`config.mk`:
```
export PLATFORM = ihp-sg13g2
export DESIGN_NAME = adc_command_sequencer
export DESIGN_NICKNAME = d
export VERILOG_FILES = /design/src/rtl/adc_seq_pkg.sv /design/src/rtl/adc_scan_timer.sv /design/src/rtl/adc_command_sequencer.sv
export SDC_FILE = /design/constraint.sdc
export NUM_CORES = 1
export LEC_CHECK = 0
export ABC_CLOCK_PERIOD_IN_PS = 2400
export BUFFER_PORTS_ARGS = -buffer_cell sg13g2_buf_4
export CORE_MARGIN = 20
export CORE_UTILIZATION = 40
export DETAILED_ROUTE_END_ITERATION = 8
export HOLD_SLACK_MARGIN = 0.12
export PLACE_DENSITY_LB_ADDON = 0.08
export SETUP_SLACK_MARGIN = 0.1
export SLEW_MARGIN = 40
export SYNTH_ARGS = -nofsm -noshare
export SYNTH_HDL_FRONTEND = slang
export SYNTH_SLANG_ARGS = --single-unit
```
`constraint.sdc`:
```
create_clock -name Clock_qsys -period 2.4 [get_ports Clock_qsys]
set_input_delay 0.24 -clock Clock_qsys [delete_from_list [all_inputs] [get_ports Clock_qsys]]
set_output_delay 0.24 -clock Clock_qsys [all_outputs]
set_load 0.005 [all_outputs]
```
`src/rtl/adc_seq_pkg.sv`:
```
// Shared types, scan list and slot helpers for the ADC command sequencer.
package adc_seq_pkg;

  localparam int unsigned NUM_SLOTS = 10;
  localparam int unsigned SLOT_W    = 4;
  localparam int unsigned CHAN_W    = 5;

  typedef enum logic [1:0] {
    IDLE  = 2'd0,
    ISSUE = 2'd1,
    DRAIN = 2'd2
  } seq_state_e;

  // Slot i of the scan holds channel SCAN_LIST[i]; slot 9 is the temperature sensor.
  localparam logic [NUM_SLOTS-1:0][CHAN_W-1:0] SCAN_LIST = {
    5'd17, 5'd8, 5'd7, 5'd6, 5'd5, 5'd4, 5'd3, 5'd2, 5'd1, 5'd0
  };

  // Channel number for a slot index; out-of-range slots read as channel 0.
  function automatic logic [CHAN_W-1:0] slot_chan(input logic [SLOT_W-1:0] slot);
    logic [CHAN_W-1:0] ch;
    ch = '0;
    for (int i = 0; i < int'(NUM_SLOTS); i++) begin
      if (slot == SLOT_W'(i)) ch = SCAN_LIST[i];
    end
    return ch;
  endfunction

  // Lowest enabled slot at or above 'from'; returns NUM_SLOTS when none remain.
  function automatic logic [SLOT_W-1:0] next_en_slot(input logic [NUM_SLOTS-1:0] mask,
                                                     input logic [SLOT_W-1:0]    from);
    logic [SLOT_W-1:0] res;
    res = SLOT_W'(NUM_SLOTS);
    for (int i = int'(NUM_SLOTS) - 1; i >= 0; i--) begin
      if (mask[i] && (SLOT_W'(i) >= from)) res = SLOT_W'(i);
    end
    return res;
  endfunction

endpackage

```
`src/rtl/adc_scan_timer.sv`:
```
// Free-running scan period counter; tick marks the last count of each period.
module adc_scan_timer #(
  parameter int unsigned SCAN_PERIOD = 50000
) (
  input  logic i_clk,
  input  logic i_rst_n,
  output logic o_tick_c
);

  localparam int unsigned    CNT_W = (SCAN_PERIOD > 1) ? $clog2(SCAN_PERIOD) : 1;
  localparam logic [CNT_W-1:0] LAST = CNT_W'(SCAN_PERIOD - 1);

  logic [CNT_W-1:0] r_count;

  // Count 0..SCAN_PERIOD-1 and wrap.
  always_ff @(posedge i_clk or negedge i_rst_n) begin
    if (!i_rst_n) begin
      r_count <= '0;
    end else if (r_count == LAST) begin
      r_count <= '0;
    end else begin
      r_count <= r_count + CNT_W'(1);
    end
  end

  assign o_tick_c = (r_count == LAST);

endmodule

```
`src/rtl/adc_command_sequencer.sv`:
```
// Issues one masked scan of ADC conversion commands per period and tracks responses.
module adc_command_sequencer
  import adc_seq_pkg::*;
#(
  parameter int unsigned          SCAN_PERIOD  = 50000,
  parameter logic [NUM_SLOTS-1:0] CHANNEL_MASK = 10'h3FF
) (
  input  logic              Clock_qsys,
  input  logic              Reset_n,
  input  logic              Enable,
  output logic              AdcCommandValid,
  input  logic              AdcCommandReady,
  output logic [CHAN_W-1:0] AdcCommandChannel,
  output logic              AdcCommandStartOfPacket,
  output logic              AdcCommandEndOfPacket,
  input  logic              AdcResponseValid,
  input  logic [CHAN_W-1:0] AdcResponseChannel,
  output logic              ScanBusy,
  output logic              ScanDone,
  output logic              ScanOverrun,
  output logic              SeqError
);

  localparam logic [SLOT_W-1:0] FIRST_SLOT = next_en_slot(CHANNEL_MASK, SLOT_W'(0));
  localparam logic [SLOT_W-1:0] END_SLOT   = SLOT_W'(NUM_SLOTS);
  localparam logic [SLOT_W-1:0] NUM_EN     = SLOT_W'($countones(CHANNEL_MASK));

  seq_state_e        r_state, w_state_nxt;
  logic [SLOT_W-1:0] r_idx, w_idx_nxt;
  logic [SLOT_W-1:0] r_exp, w_exp_nxt;
  logic [SLOT_W-1:0] r_issued, w_issued_nxt;
  logic [SLOT_W-1:0] r_received, w_received_nxt;
  logic              r_valid, w_valid_nxt;
  logic [CHAN_W-1:0] r_chan, w_chan_nxt;
  logic              r_sop, w_sop_nxt;
  logic              r_eop, w_eop_nxt;
  logic              r_busy, w_busy_nxt;
  logic              r_done, w_done_nxt;
  logic              r_overrun, w_overrun_nxt;
  logic              r_seqerr, w_seqerr_nxt;

  logic              w_tick;
  logic              w_hs;
  logic [SLOT_W-1:0] w_next_slot;

  adc_scan_timer #(
    .SCAN_PERIOD(SCAN_PERIOD)
  ) u_timer (
    .i_clk    (Clock_qsys),
    .i_rst_n  (Reset_n),
    .o_tick_c (w_tick)
  );

  assign w_hs        = r_valid & AdcCommandReady;
  assign w_next_slot = next_en_slot(CHANNEL_MASK, r_idx + SLOT_W'(1));

  // State and registered outputs.
  always_ff @(posedge Clock_qsys or negedge Reset_n) begin
    if (!Reset_n) begin
      r_state    <= IDLE;
      r_idx      <= '0;
      r_exp      <= '0;
      r_issued   <= '0;
      r_received <= '0;
      r_valid    <= 1'b0;
      r_chan     <= '0;
      r_sop      <= 1'b0;
      r_eop      <= 1'b0;
      r_busy     <= 1'b0;
      r_done     <= 1'b0;
      r_overrun  <= 1'b0;
      r_seqerr   <= 1'b0;
    end else begin
      r_state    <= w_state_nxt;
      r_idx      <= w_idx_nxt;
      r_exp      <= w_exp_nxt;
      r_issued   <= w_issued_nxt;
      r_received <= w_received_nxt;
      r_valid    <= w_valid_nxt;
      r_chan     <= w_chan_nxt;
      r_sop      <= w_sop_nxt;
      r_eop      <= w_eop_nxt;
      r_busy     <= w_busy_nxt;
      r_done     <= w_done_nxt;
      r_overrun  <= w_overrun_nxt;
      r_seqerr   <= w_seqerr_nxt;
    end
  end

  // Next state, command presentation and response bookkeeping.
  always_comb begin
    w_state_nxt    = r_state;
    w_idx_nxt      = r_idx;
    w_exp_nxt      = r_exp;
    w_issued_nxt   = r_issued;
    w_received_nxt = r_received;
    w_valid_nxt    = r_valid;
    w_chan_nxt     = r_chan;
    w_sop_nxt      = r_sop;
    w_eop_nxt      = r_eop;
    w_busy_nxt     = r_busy;
    w_done_nxt     = 1'b0;
    w_overrun_nxt  = r_overrun;
    w_seqerr_nxt   = r_seqerr;

    if (w_hs) w_issued_nxt = r_issued + SLOT_W'(1);

    // A response is only legitimate while busy and for a command already handed over.
    if (AdcResponseValid) begin
      if ((r_state == IDLE) || (r_received >= w_issued_nxt)) begin
        w_seqerr_nxt = 1'b1;
      end else begin
        w_received_nxt = r_received + SLOT_W'(1);
        w_exp_nxt      = next_en_slot(CHANNEL_MASK, r_exp + SLOT_W'(1));
        if (AdcResponseChannel != slot_chan(r_exp)) w_seqerr_nxt = 1'b1;
      end
    end

    if (w_tick && (r_state != IDLE)) w_overrun_nxt = 1'b1;
    if (!Enable) w_overrun_nxt = 1'b0;

    case (r_state)
      IDLE: begin
        if (w_tick && Enable && (CHANNEL_MASK != '0)) begin
          w_state_nxt    = ISSUE;
          w_idx_nxt      = FIRST_SLOT;
          w_exp_nxt      = FIRST_SLOT;
          w_issued_nxt   = '0;
          w_received_nxt = '0;
          w_valid_nxt    = 1'b1;
          w_chan_nxt     = slot_chan(FIRST_SLOT);
          w_sop_nxt      = 1'b1;
          w_eop_nxt      = (next_en_slot(CHANNEL_MASK, FIRST_SLOT + SLOT_W'(1)) == END_SLOT);
          w_busy_nxt     = 1'b1;
        end
      end
      ISSUE: begin
        if (w_hs) begin
          if (r_eop) begin
            w_valid_nxt = 1'b0;
            w_chan_nxt  = '0;
            w_sop_nxt   = 1'b0;
            w_eop_nxt   = 1'b0;
            if (w_received_nxt == NUM_EN) begin
              w_state_nxt = IDLE;
              w_busy_nxt  = 1'b0;
              w_done_nxt  = 1'b1;
            end else begin
              w_state_nxt = DRAIN;
            end
          end else begin
            w_idx_nxt  = w_next_slot;
            w_chan_nxt = slot_chan(w_next_slot);
            w_sop_nxt  = 1'b0;
            w_eop_nxt  = (next_en_slot(CHANNEL_MASK, w_next_slot + SLOT_W'(1)) == END_SLOT);
          end
        end
      end
      DRAIN: begin
        if (w_received_nxt == NUM_EN) begin
          w_state_nxt = IDLE;
          w_busy_nxt  = 1'b0;
          w_done_nxt  = 1'b1;
        end
      end
      default: w_state_nxt = IDLE;
    endcase
  end

  assign AdcCommandValid         = r_valid;
  assign AdcCommandChannel       = r_chan;
  assign AdcCommandStartOfPacket = r_sop;
  assign AdcCommandEndOfPacket   = r_eop;
  assign ScanBusy                = r_busy;
  assign ScanDone                = r_done;
  assign ScanOverrun             = r_overrun;
  assign SeqError                = r_seqerr;

endmodule
```
==> flow_metrics.py, run 1 <==
metrics = {
    "drt": {
        "vias": 1816,
        "drt_wl_total_um": 6680,
        "dr.pass1.iters": 4,
        "wl_metal3_um": 3130,
        "wire_per_inst_um": 22.8,
        "ant_nets": 0,
        "wl_metal2_um": 3500,
        "drc": 0,
        "wl_metal4_um": 53,
        "drt_iter0_drc": 77,
        "vias_per_cell": 6.20,
    },
    "setup_path": {
        "worstPathRequired_ns": 2.52,
        "crit_family": "compound AO/OA/AOI/OAI gates",
        "path_class": "flip-flop to flip-flop",
        "crit_path_start_kind": "flip-flop",
        "crit_fanout": 7,
        "timing.rr.end": "r_received[1]$_DFF_PN0_",
        "ff2ff_path_depth": 8,
        "crit_chain": "nand4_1 > o21ai_1 > a221oi_1 > a221oi_1 > a21oi_2 > buf_1 > a221oi_1 > a21o_1",
        "cp.arrival_ns": 1.85,
        "crit_path_frequent_cell": "a221oi_1",
        "reg2reg_slack_ns": 0.67,
        "r2r_start": "r_issued[1]$_DFF_PN0_",
        "max_stage_delay_ns": 0.30,
        "endpoint_kind": "flip-flop",
        "cpMaxStageDelayCell": "a221oi_1",
        "critical_path_buf_inv_count": 1,
    },
    "global_route": {
        "overflow": 0,
        "grt_max_degree": 9,
        "grt_pass1_vias": 1936,
        "antenna_found_initial": 0,
        "grt_pass1_wl_um": 11100,
        "grt_usage": 0.0475,
    },
    "timing": {
        "drv_fanout": 0,
        "max_freq_mhz": 577,
        "rsz0062_at_grt": "no",
        "maxSlewViolCount": 0,
        "hold_ws_ns": 0.182,
        "post-route-period-util": 0.722,
        "hold_viol": 0,
        "min_period_ns": 1.73,
        "tightest_slew_ns": 0.331,
        "maxSlewHeadroom": 0.868,
        "skew_ns": 0.00564,
        "final.setup.tns_ns": 0,
        "setup_violations": 0,
    },
    "final_layout": {
        "multiInputGateArea_mm2": 0.00189,
        "antenna_cells": 0,
        "layout.nets": 303,
        "nFillCells": 628,
        "drive_above_1_share": 0.123,
        "area_growth_syn_to_layout_pct": 11.0,
        "design_area_mm2": 0.00479,
        "seq_area_mm2": 0.00225,
        "final_core_util": 0.470,
    },
    "job": {
        "cap_violations": 0,
    },
    "clock_tree": {
        "cts_buffers": 9,
        "cts_tree": "built",
        "clk_pin_slew_ns": 0.05,
        "post-cts-setup-buffers": 0,
        "root_buffer": "buf_4",
        "hold_buffers": 0,
        "htree_levels": 3,
        "clock-sinks": 46,
        "clock_path_buffers": 2,
        "ctsResizeCount": 0,
        "clk_latency_ns": 0.23,
    },
    "hold_path": {
        "holdPathStages": 3,
        "whs_endpoint": "ScanOverrun$_DFFE_PN0P_",
        "worstHoldStart": "Enable",
        "hold_path.class": "input port to flip-flop",
    },
    "synth": {
        "synth-seq-cells": 46,
        "synth-warning-count": 1,
        "yosysTopAreaCellShare": 0.522,
        "synth_most_common_cell": "dfrbpq_1",
        "synth_nets": 263,
        "synthTopCellsByArea": "dfrbpq_1, nor2_1, xnor2_1, o21ai_1, nand2_1",
        "seq_area_frac_synth": 0.522,
        "synth_cell_type_count": 31,
        "synthTopCellsByCount": "dfrbpq_1, nor2_1, nand2_1",
        "ys.flop_type": "dfrbpq_1",
        "post-synth-top-area-cell": "dfrbpq_1",
        "synth_cells": 253,
        "syn_area_mm2": 0.00432,
        "syn_avg_cell_area_um2": 17.1,
    },
    "floorplanning": {
        "initial_core_util": 0.424,
        "die_h_um": 144,
        "num_tap_cells": 0,
        "dieArea_mm2": 0.0207,
        "rows": 26,
        "die_width_um": 144,
        "core_area_mm2": 0.0102,
        "io_pins": 22,
    },
    "placement": {
        "place_area_mm2": 0.00465,
        "gp_congestion": 0.480,
        "portBuffers": 21,
        "dpl.hpwl_um": 5130,
    },
    "pwr": {
        "finalPower_mw": 1.52,
        "vdd_drop_max_mv": 3.58,
        "p_per_area_mw_per_mm2": 316,
        "p_leak_nw": 353,
    },
    "outcome": {
        "status": "finished clean",
    },
}
-- cell usage in the layout, fill, tap and decap left out, types with 10 or more instances in the layout --
master,count
dfrbpq_1,46
buf_4,30
nor2_1,26
inv_1,22
nand2_1,22
o21ai_1,19
nand3_1,14
a21oi_1,12
xnor2_1,12
buf_1,12
a21o_1,10
-- routing by layer --
metal | track usage | up-vias | part of all wire
Metal5 | 0 | - | 0
Metal4 | 0 | 0 | 0.0079
Metal3 | 0.0842 | 15 | 0.47
Metal2 | 0.108 | 807 | 0.52
Metal1 | - | 994 | -
-- per-stage QoR --
stage,setup slack [ns],std cells
2_1_floorplan,0.995,253
3_3_place_gp,0.691,282
3_5_place_dp,0.646,282
4_1_cts,0.677,293
5_1_grt,0.503,293
6_report,0.667,293
-- cell type report --
class,instances,area share
Clock inverter,2,0.00227
Clock buffer,9,0.0273
Sequential cell,46,0.470
Inverter,21,0.0250
Multi-Input combinational cell,182,0.393
Timing Repair Buffer,33,0.0818
-- sequential cells by signal (all words and copies together) (netlist names) --
| name | count |
|---|---|
| AdcCommandEndOfPacket | 1 |
| ScanBusy | 1 |
| r_state | 2 |
| AdcCommandStartOfPacket | 1 |
| ScanOverrun | 1 |
| r_idx | 4 |
| AdcCommandValid | 1 |
| SeqError | 1 |
| AdcCommandChannel | 5 |
| r_issued | 4 |
| ScanDone | 1 |
| r_exp | 4 |
| r_received | 4 |
| u_timer.r_count | 16 |
-- power breakdown --
group          switching, mW  total, mW  internal [mW]
registers             0.0281       1.09           1.06
clock network          0.166      0.307          0.140
logic                 0.0637      0.122         0.0585
total                  0.258       1.52           1.26
-- how the worst max path moves through the flow --
stage,depth (start not counted),startpoint,to,slack [ns]
2_1_floorplan,8,u_timer.r_count[0]$_DFF_PN0_,AdcCommandChannel[2]$_DFFE_PN0P_,0.99
6_report,8,r_issued[1]$_DFF_PN0_,r_received[1]$_DFF_PN0_,0.67
4_1_cts,8,r_issued[1]$_DFF_PN0_,r_received[1]$_DFF_PN0_,0.68
5_1_grt,8,r_issued[1]$_DFF_PN0_,r_received[1]$_DFF_PN0_,0.50
3_3_place_gp,9,AdcCommandReady,r_received[1]$_DFF_PN0_,0.69
3_5_place_dp,9,AdcCommandReady,r_received[1]$_DFF_PN0_,0.65
-- cell families (layout without fill, tap and decap cells) --
kind of cell,count (synthesis),after routing,synth area share
compound gates,50,50,0.125
flops,46,46,0.522
buf+inv,25,65,0.0416
mux,7,7,0.0298
simple gates,104,104,0.211
xor+xnor,21,21,0.0706
-- worst min-delay path, delay by kind of cell --
family        cells  cell delay (ns)
buf+inv           2             0.10
simple gates      1             0.04
No activity file was read; power rests on OpenSTA's default activity.
==> run 2: changes to the inputs <==
Settings changed: ABC_AREA set to 1, ABC_CLOCK_PERIOD_IN_PS 2400 to 1650.
Clock period 2.4 ns to 1.65 ns, I/O delays scaled along.
==> flow_metrics.py, run 2 <==
metrics = {
    "timing": {
        "drv_fanout": 0,
        "fin_ws_ns": 0.165,
        "rsz0062_at_grt": "yes",
        "final.setup.tns_ns": 0,
        "tightest_slew_ns": 0.226,
        "maxSlewHeadroom": 0.910,
        "post-route-period-util": 0.900,
        "skew_ns": 0.00676,
        "max_freq_mhz": 673,
        "maxSlewViolCount": 0,
        "setup_violations": 0,
        "hold_viol": 0,
        "min_period_ns": 1.49,
    },
    "final_layout": {
        "final_common_cell": "dfrbpq_1",
        "final_cell_mix": "dfrbpq_1, inv_1, buf_1, buf_4, nand2_1",
        "drive_above_1_share": 0.204,
        "area_growth_syn_to_layout_pct": 19.4,
        "top_register": "u_timer.r_count",
        "design_area_mm2": 0.00493,
        "largest_reg_flops": 16,
        "final_core_util": 0.495,
        "layout.nets": 339,
        "antenna_cells": 0,
    },
    "synth": {
        "syn_avg_cell_area_um2": 16.1,
        "synth-warning-count": 1,
        "synthTopCellsByCount": "dfrbpq_1, inv_1, nand2_1",
        "synth_most_common_cell": "dfrbpq_1",
        "synth_compound_gate_area_share": 0.108,
        "post-synth-top-area-cell": "dfrbpq_1",
        "synth_mux_area_frac": 0,
        "synth-simple-area-share": 0.251,
        "synthTopCellsByArea": "dfrbpq_1, nand2_1, inv_1, o21ai_1, nor2_1",
        "yosysTopAreaCellShare": 0.546,
        "synth_nets": 266,
        "synth_comb_area_leader": "simple AND/OR/NAND/NOR gates",
        "synth_cell_type_count": 27,
        "synth-seq-cells": 46,
        "seq_area_frac_synth": 0.546,
        "syn_area_mm2": 0.00413,
        "synth_xor_area_frac": 0.0422,
        "synth_cells": 256,
        "ys.flop_type": "dfrbpq_1",
    },
    "floorplanning": {
        "io_pins": 22,
        "die_width_um": 142,
        "initial_core_util": 0.415,
        "num_tap_cells": 0,
        "dieArea_mm2": 0.0200,
        "core_area_mm2": 0.00995,
        "rows": 26,
        "die_h_um": 142,
    },
    "drt": {
        "vias_per_cell": 5.79,
        "vias": 1906,
        "dr.pass1.iters": 4,
        "ant_nets": 0,
        "wire_per_inst_um": 20.9,
        "drt_iter0_drc": 75,
        "drt_wl_total_um": 6870,
        "drc": 0,
    },
    "setup_path": {
        "path_class": "flip-flop to flip-flop",
        "startpoint": "AdcCommandValid$_DFFE_PN0P_",
        "crit_fanout": 5,
        "reg2reg_slack_ns": 0.16,
        "cp.arrival_ns": 1.60,
        "ff2ff_path_depth": 14,
        "crit_path_start_kind": "flip-flop",
        "timing.rr.end": "ScanBusy$_DFFE_PN0P_",
        "r2r_start": "AdcCommandValid$_DFFE_PN0P_",
        "endpoint_kind": "flip-flop",
        "worstPathRequired_ns": 1.77,
    },
    "clock_tree": {
        "root_buffer": "buf_4",
        "clock_path_buffers": 2,
        "cts_tree": "built",
        "clock-sinks": 46,
        "clk_pin_slew_ns": 0.05,
        "htree_levels": 3,
        "clk_latency_ns": 0.23,
        "cts_buffers": 9,
    },
    "job": {
        "cap_violations": 0,
    },
    "global_route": {
        "overflow": 0,
        "grt_pass1_wl_um": 11000,
        "use_metal3": 0.0881,
        "antenna_found_initial": 0,
        "grt_usage": 0.0495,
        "metal4_usage": 0,
        "grt_pass1_vias": 1938,
        "busiest_layer": "Metal2",
        "grt_use_metal2": 0.113,
        "grt_max_degree": 9,
    },
    "placement": {
        "gp_congestion": 0.472,
        "pre_cts_ws_ns": 0.0359,
        "dpl.hpwl_um": 5200,
        "portBuffers": 21,
        "place_area_mm2": 0.00457,
    },
    "outcome": {
        "status": "finished clean",
    },
    "pwr": {
        "p_per_area_mw_per_mm2": 512,
        "p_leak_nw": 335,
        "finalPower_mw": 2.52,
        "vdd_drop_max_mv": 3.22,
    },
    "hold_path": {
        "hold_path.class": "input port to async pin",
    },
}
-- run 2: changes by cell type after synthesis, sizes merged, moves of 4 or more --
| cell | previous run | this run |
|---|---|---|
| inv | 21 | 39 |
| nand2 | 22 | 40 |
| nor3 | 5 | 15 |
| mux2 | 7 | 0 |
| nand4 | 8 | 1 |
| a21o | 10 | 4 |
| xor2 | 9 | 4 |
| a221oi | 8 | 4 |
| buf | 4 | 0 |
| or2 | 5 | 1 |
| xnor2 | 12 | 8 |
-- run 2: worst max-delay path, cell delays in order (launching register included) --
cell and delay, ns:
dfrbpq_2 0.20, nand2_2 0.06, nor3_2 0.13, nand2_2 0.10
nand2b_1 0.07, nand2_2 0.07, a21oi_2 0.08, nand4_1 0.12
buf_2 0.12, xnor2_1 0.14, nand3_1 0.11, nand2_1 0.05
nand2_1 0.05, nand2_1 0.04, nand2_1 0.04
-- run 2: what timing repair did --
action	in CTS	in global routing
hold endpoints to repair	2	0
gates resized for setup	0	12
setup buffers	4	17
pin swaps	3	13
endpoints found under the setup margin	3	20
hold buffers	2	0
-- run 2: through the flow --
| stage | instances | hold slack [ns] |
|---|---|---|
| floorplan | 256 | 0.258 |
| global placement | 295 | 0.270 |
| detailed placement | 295 | 0.272 |
| CTS | 312 | 0.154 |
| global route | 329 | 0.142 |
| finish | 329 | 0.153 |
-- run 2: routing by layer --
layer	vias up	wire [µm]
Metal5	-	0
Metal4	0	65
Metal3	15	3360
Metal2	857	3450
Metal1	1034	-
-- run 2: kinds of logic (layout without fill, tap and decap cells) --
kind of cell,count (synthesis),count (layout)
flip-flops,46,46
XOR/XNOR,12,12
buffers and inverters,39,112
AND/OR/NAND/NOR,116,116
AO/OA/AOI/OAI,43,43
-- run 2: worst max path at each step --
stage                     slack [ns]                            end  cells past startpoint
after floorplan                 0.15           ScanBusy$_DFFE_PN0P_                     13
after CTS                       0.08  u_timer.r_count[15]$_DFF_PN0_                     16
after global routing            0.05           ScanBusy$_DFFE_PN0P_                     14
final                           0.16           ScanBusy$_DFFE_PN0P_                     14
after global placement          0.06  u_timer.r_count[15]$_DFF_PN0_                     16
after detailed placement        0.04  u_timer.r_count[15]$_DFF_PN0_                     16
-- run 2: cell type report --
class                   count  area [µm²]
inverters                  39         216
repair buffers             62         630
fillers                   597        5030
multi-input cells         171        1680
clock buffers               9         131
flip-flops and latches     46        2260
clock inverters             2        10.9
-- run 2: where the power goes --
group | total, mW | internal (mW) | switching, mW
clock network | 0.451 | 0.204 | 0.246
logic | 0.396 | 0.170 | 0.226
registers | 1.68 | 1.60 | 0.0735
==> run 3: changes to the inputs <==
--- a/config.mk
+++ b/config.mk
@@ -9,4 +9,5 @@
 export ABC_CLOCK_PERIOD_IN_PS = 1650
 export BUFFER_PORTS_ARGS = -buffer_cell sg13g2_buf_4
+export CORE_ASPECT_RATIO = 2
 export CORE_MARGIN = 20
 export CORE_UTILIZATION = 40
==> constraint.sdc (replaced) <==
create_clock -name Clock_qsys -period 1.65 [get_ports Clock_qsys]
set_input_delay 0.165 -clock Clock_qsys [delete_from_list [all_inputs] [get_ports Clock_qsys]]
set_output_delay 0.165 -clock Clock_qsys [all_outputs]
set_load 0.02 [all_outputs]
==> flow_metrics.py, run 3 (synthesis results as in run 2) <==
metrics = {
    "outcome": {
        "status": "finished clean",
    },
    "setup_path": {
        "endpoint_kind": "flip-flop",
        "worstPathRequired_ns": 1.70,
        "r2r_start": "AdcCommandValid$_DFFE_PN0P_",
        "cp.arrival_ns": 1.69,
        "crit_fanout": 4,
        "ff2ff_path_depth": 17,
        "crit_path_start_kind": "flip-flop",
        "startpoint": "AdcCommandValid$_DFFE_PN0P_",
        "path_class": "flip-flop to flip-flop",
    },
    "placement": {
        "placed_cells": 295,
        "portBuffers": 21,
        "dpl.hpwl_um": 5550,
        "gp_congestion": 0.481,
    },
    "floorplanning": {
        "num_tap_cells": 0,
        "dieArea_mm2": 0.0205,
        "die_h_um": 184,
        "initial_core_util": 0.412,
        "core_area_mm2": 0.0100,
        "die_width_um": 112,
        "io_pins": 22,
        "rows": 37,
    },
    "timing": {
        "post-route-period-util": 0.989,
        "maxSlewViolCount": 0,
        "drv_fanout": 0,
        "hold_ws_ns": 0.164,
        "final.setup.tns_ns": 0,
        "setup_violations": 0,
        "min_period_ns": 1.63,
        "skew_ns": 0.00487,
        "max_freq_mhz": 613,
        "tightest_slew_ns": 0.232,
        "maxSlewHeadroom": 0.908,
        "hold_viol": 0,
        "rsz0062_at_grt": "yes",
    },
    "pwr": {
        "p_leak_nw": 329,
        "p_int_mw": 2.21,
        "p_per_area_mw_per_mm2": 540,
        "switching_share": 0.209,
        "vdd_drop_max_mv": 5.35,
        "p_switching_uw": 585,
        "power.share.clock": 0.258,
        "pwr-share-comb": 0.141,
        "pwr-share-seq": 0.601,
    },
    "clock_tree": {
        "htree_levels": 3,
        "clk_pin_slew_ns": 0.03,
        "root_buffer": "buf_8",
        "cts_buffers": 9,
        "clock-sinks": 46,
        "clk_latency_ns": 0.17,
        "clock_path_buffers": 2,
        "cts_tree": "built",
    },
    "global_route": {
        "grt_usage": 0.0524,
        "grt_pass1_wl_um": 11600,
        "grt_pass1_vias": 1869,
        "antenna_found_initial": 0,
        "overflow": 0,
        "grt_max_degree": 9,
    },
    "drt": {
        "wl_metal3_um": 2540,
        "drt_iter0_drc": 92,
        "drt_wl_total_um": 7500,
        "vias_per_cell": 5.68,
        "routed.top_layer": "Metal5",
        "vias": 1989,
        "wl_metal2_um": 4580,
        "drc": 0,
        "dr.pass1.iters": 6,
        "wl_metal4_um": 373,
        "ant_nets": 0,
        "wire_per_inst_um": 21.4,
    },
    "final_layout": {
        "final_common_cell": "buf_1",
        "antenna_cells": 0,
        "area_growth_syn_to_layout_pct": 25.6,
        "top_register": "u_timer.r_count",
        "fin_cells": 350,
        "final_cell_mix": "buf_1, dfrbpq_1, inv_1, nand2_1, nor2_1",
        "drive_above_1_share": 0.209,
        "nFillCells": 577,
        "layout.nets": 355,
        "largest_reg_flops": 16,
    },
    "hold_path": {
        "hold_path.class": "input port to flip-flop",
        "worstHoldStart": "Enable",
        "holdPathStages": 3,
    },
    "job": {
        "cap_violations": 0,
    },
}
run 3: changes by cell type in the layout (fill, tap and decap cells not counted), moves of 2 or more:
| cell | delta |
|---|---|
| inv_2 | +3 |
| buf_4 | -9 |
| inv_1 | -3 |
| buf_1 | +23 |
| buf_8 | +10 |
| dlygate4sd3_1 | -2 |
run 3: area by class of cell:
type,instances,area [µm²],area share
multi-input combinational,171,1700,0.328
clock buffer,14,249,0.0480
sequential,46,2260,0.436
clock inverter,2,10.9,0.00210
inverter,39,221,0.0427
timing repair buffer,78,742,0.143
run 3: worst paths after layout:
kind | end | slack (ns)
worst max-delay path | r_issued[0]$_DFF_PN0_ | 0.02
worst min-delay path | ScanOverrun$_DFFE_PN0P_ | 0.16
worst max register to register | r_issued[0]$_DFF_PN0_ | 0.02
worst min register to register | u_timer.r_count[1]$_DFF_PN0_ | 0.28
max in group asynchronous | u_timer.r_count[14]$_DFF_PN0_ | 1.06
min in group asynchronous | u_timer.r_count[7]$_DFF_PN0_ | 0.21
run 3: repair_timing:
action | 4_1_cts | 5_1_grt
hold buffers | 0 | 0
setup buffers | 10 | 29
pin swaps | 2 | 10
gates resized for setup | 0 | 18
setup endpoints to repair | 1 | 17
run 3: per-stage QoR:
step                      setup WS [ns]  cell area [µm²]  utilization  total power, mW
after floorplan                   0.133             4130            -             1.93
after detailed placement         0.0619             4570        0.457             2.06
final                            0.0176             5180        0.518             2.80
after global placement           0.0788             4570        0.457             2.06
after CTS                         0.132             4900        0.490             2.79
after global routing            -0.0899             5180        0.518             2.92
run 3: worst max-delay path, stage by stage, from the launching register on:
cell	delay (ns)
dfrbpq_2	0.20
nand2_2	0.10
buf_8	0.10
xnor2_1	0.11
buf_1	0.10
buf_1	0.07
buf_1	0.06
buf_1	0.07
buf_1	0.07
buf_1	0.07
buf_1	0.06
buf_1	0.07
buf_1	0.08
buf_1	0.08
buf_1	0.07
buf_1	0.06
buf_1	0.06
nor2b_2	0.09
run 3: per-layer routing:
layer / up-vias / GRT usage
Metal3: 58 / 0.0674
Metal5: - / 0
Metal1: 1070 / -
Metal2: 859 / 0.154
Metal4: 2 / 0
run 3: power by group through the flow:
stage	clock network [mW]	logic (mW)	registers, mW
final	0.723	0.394	1.68
after global routing	0.784	0.444	1.69
after CTS	0.746	0.367	1.68
after detailed placement	0	0.369	1.69
after global placement	0	0.364	1.69
after floorplan	0	0.258	1.67
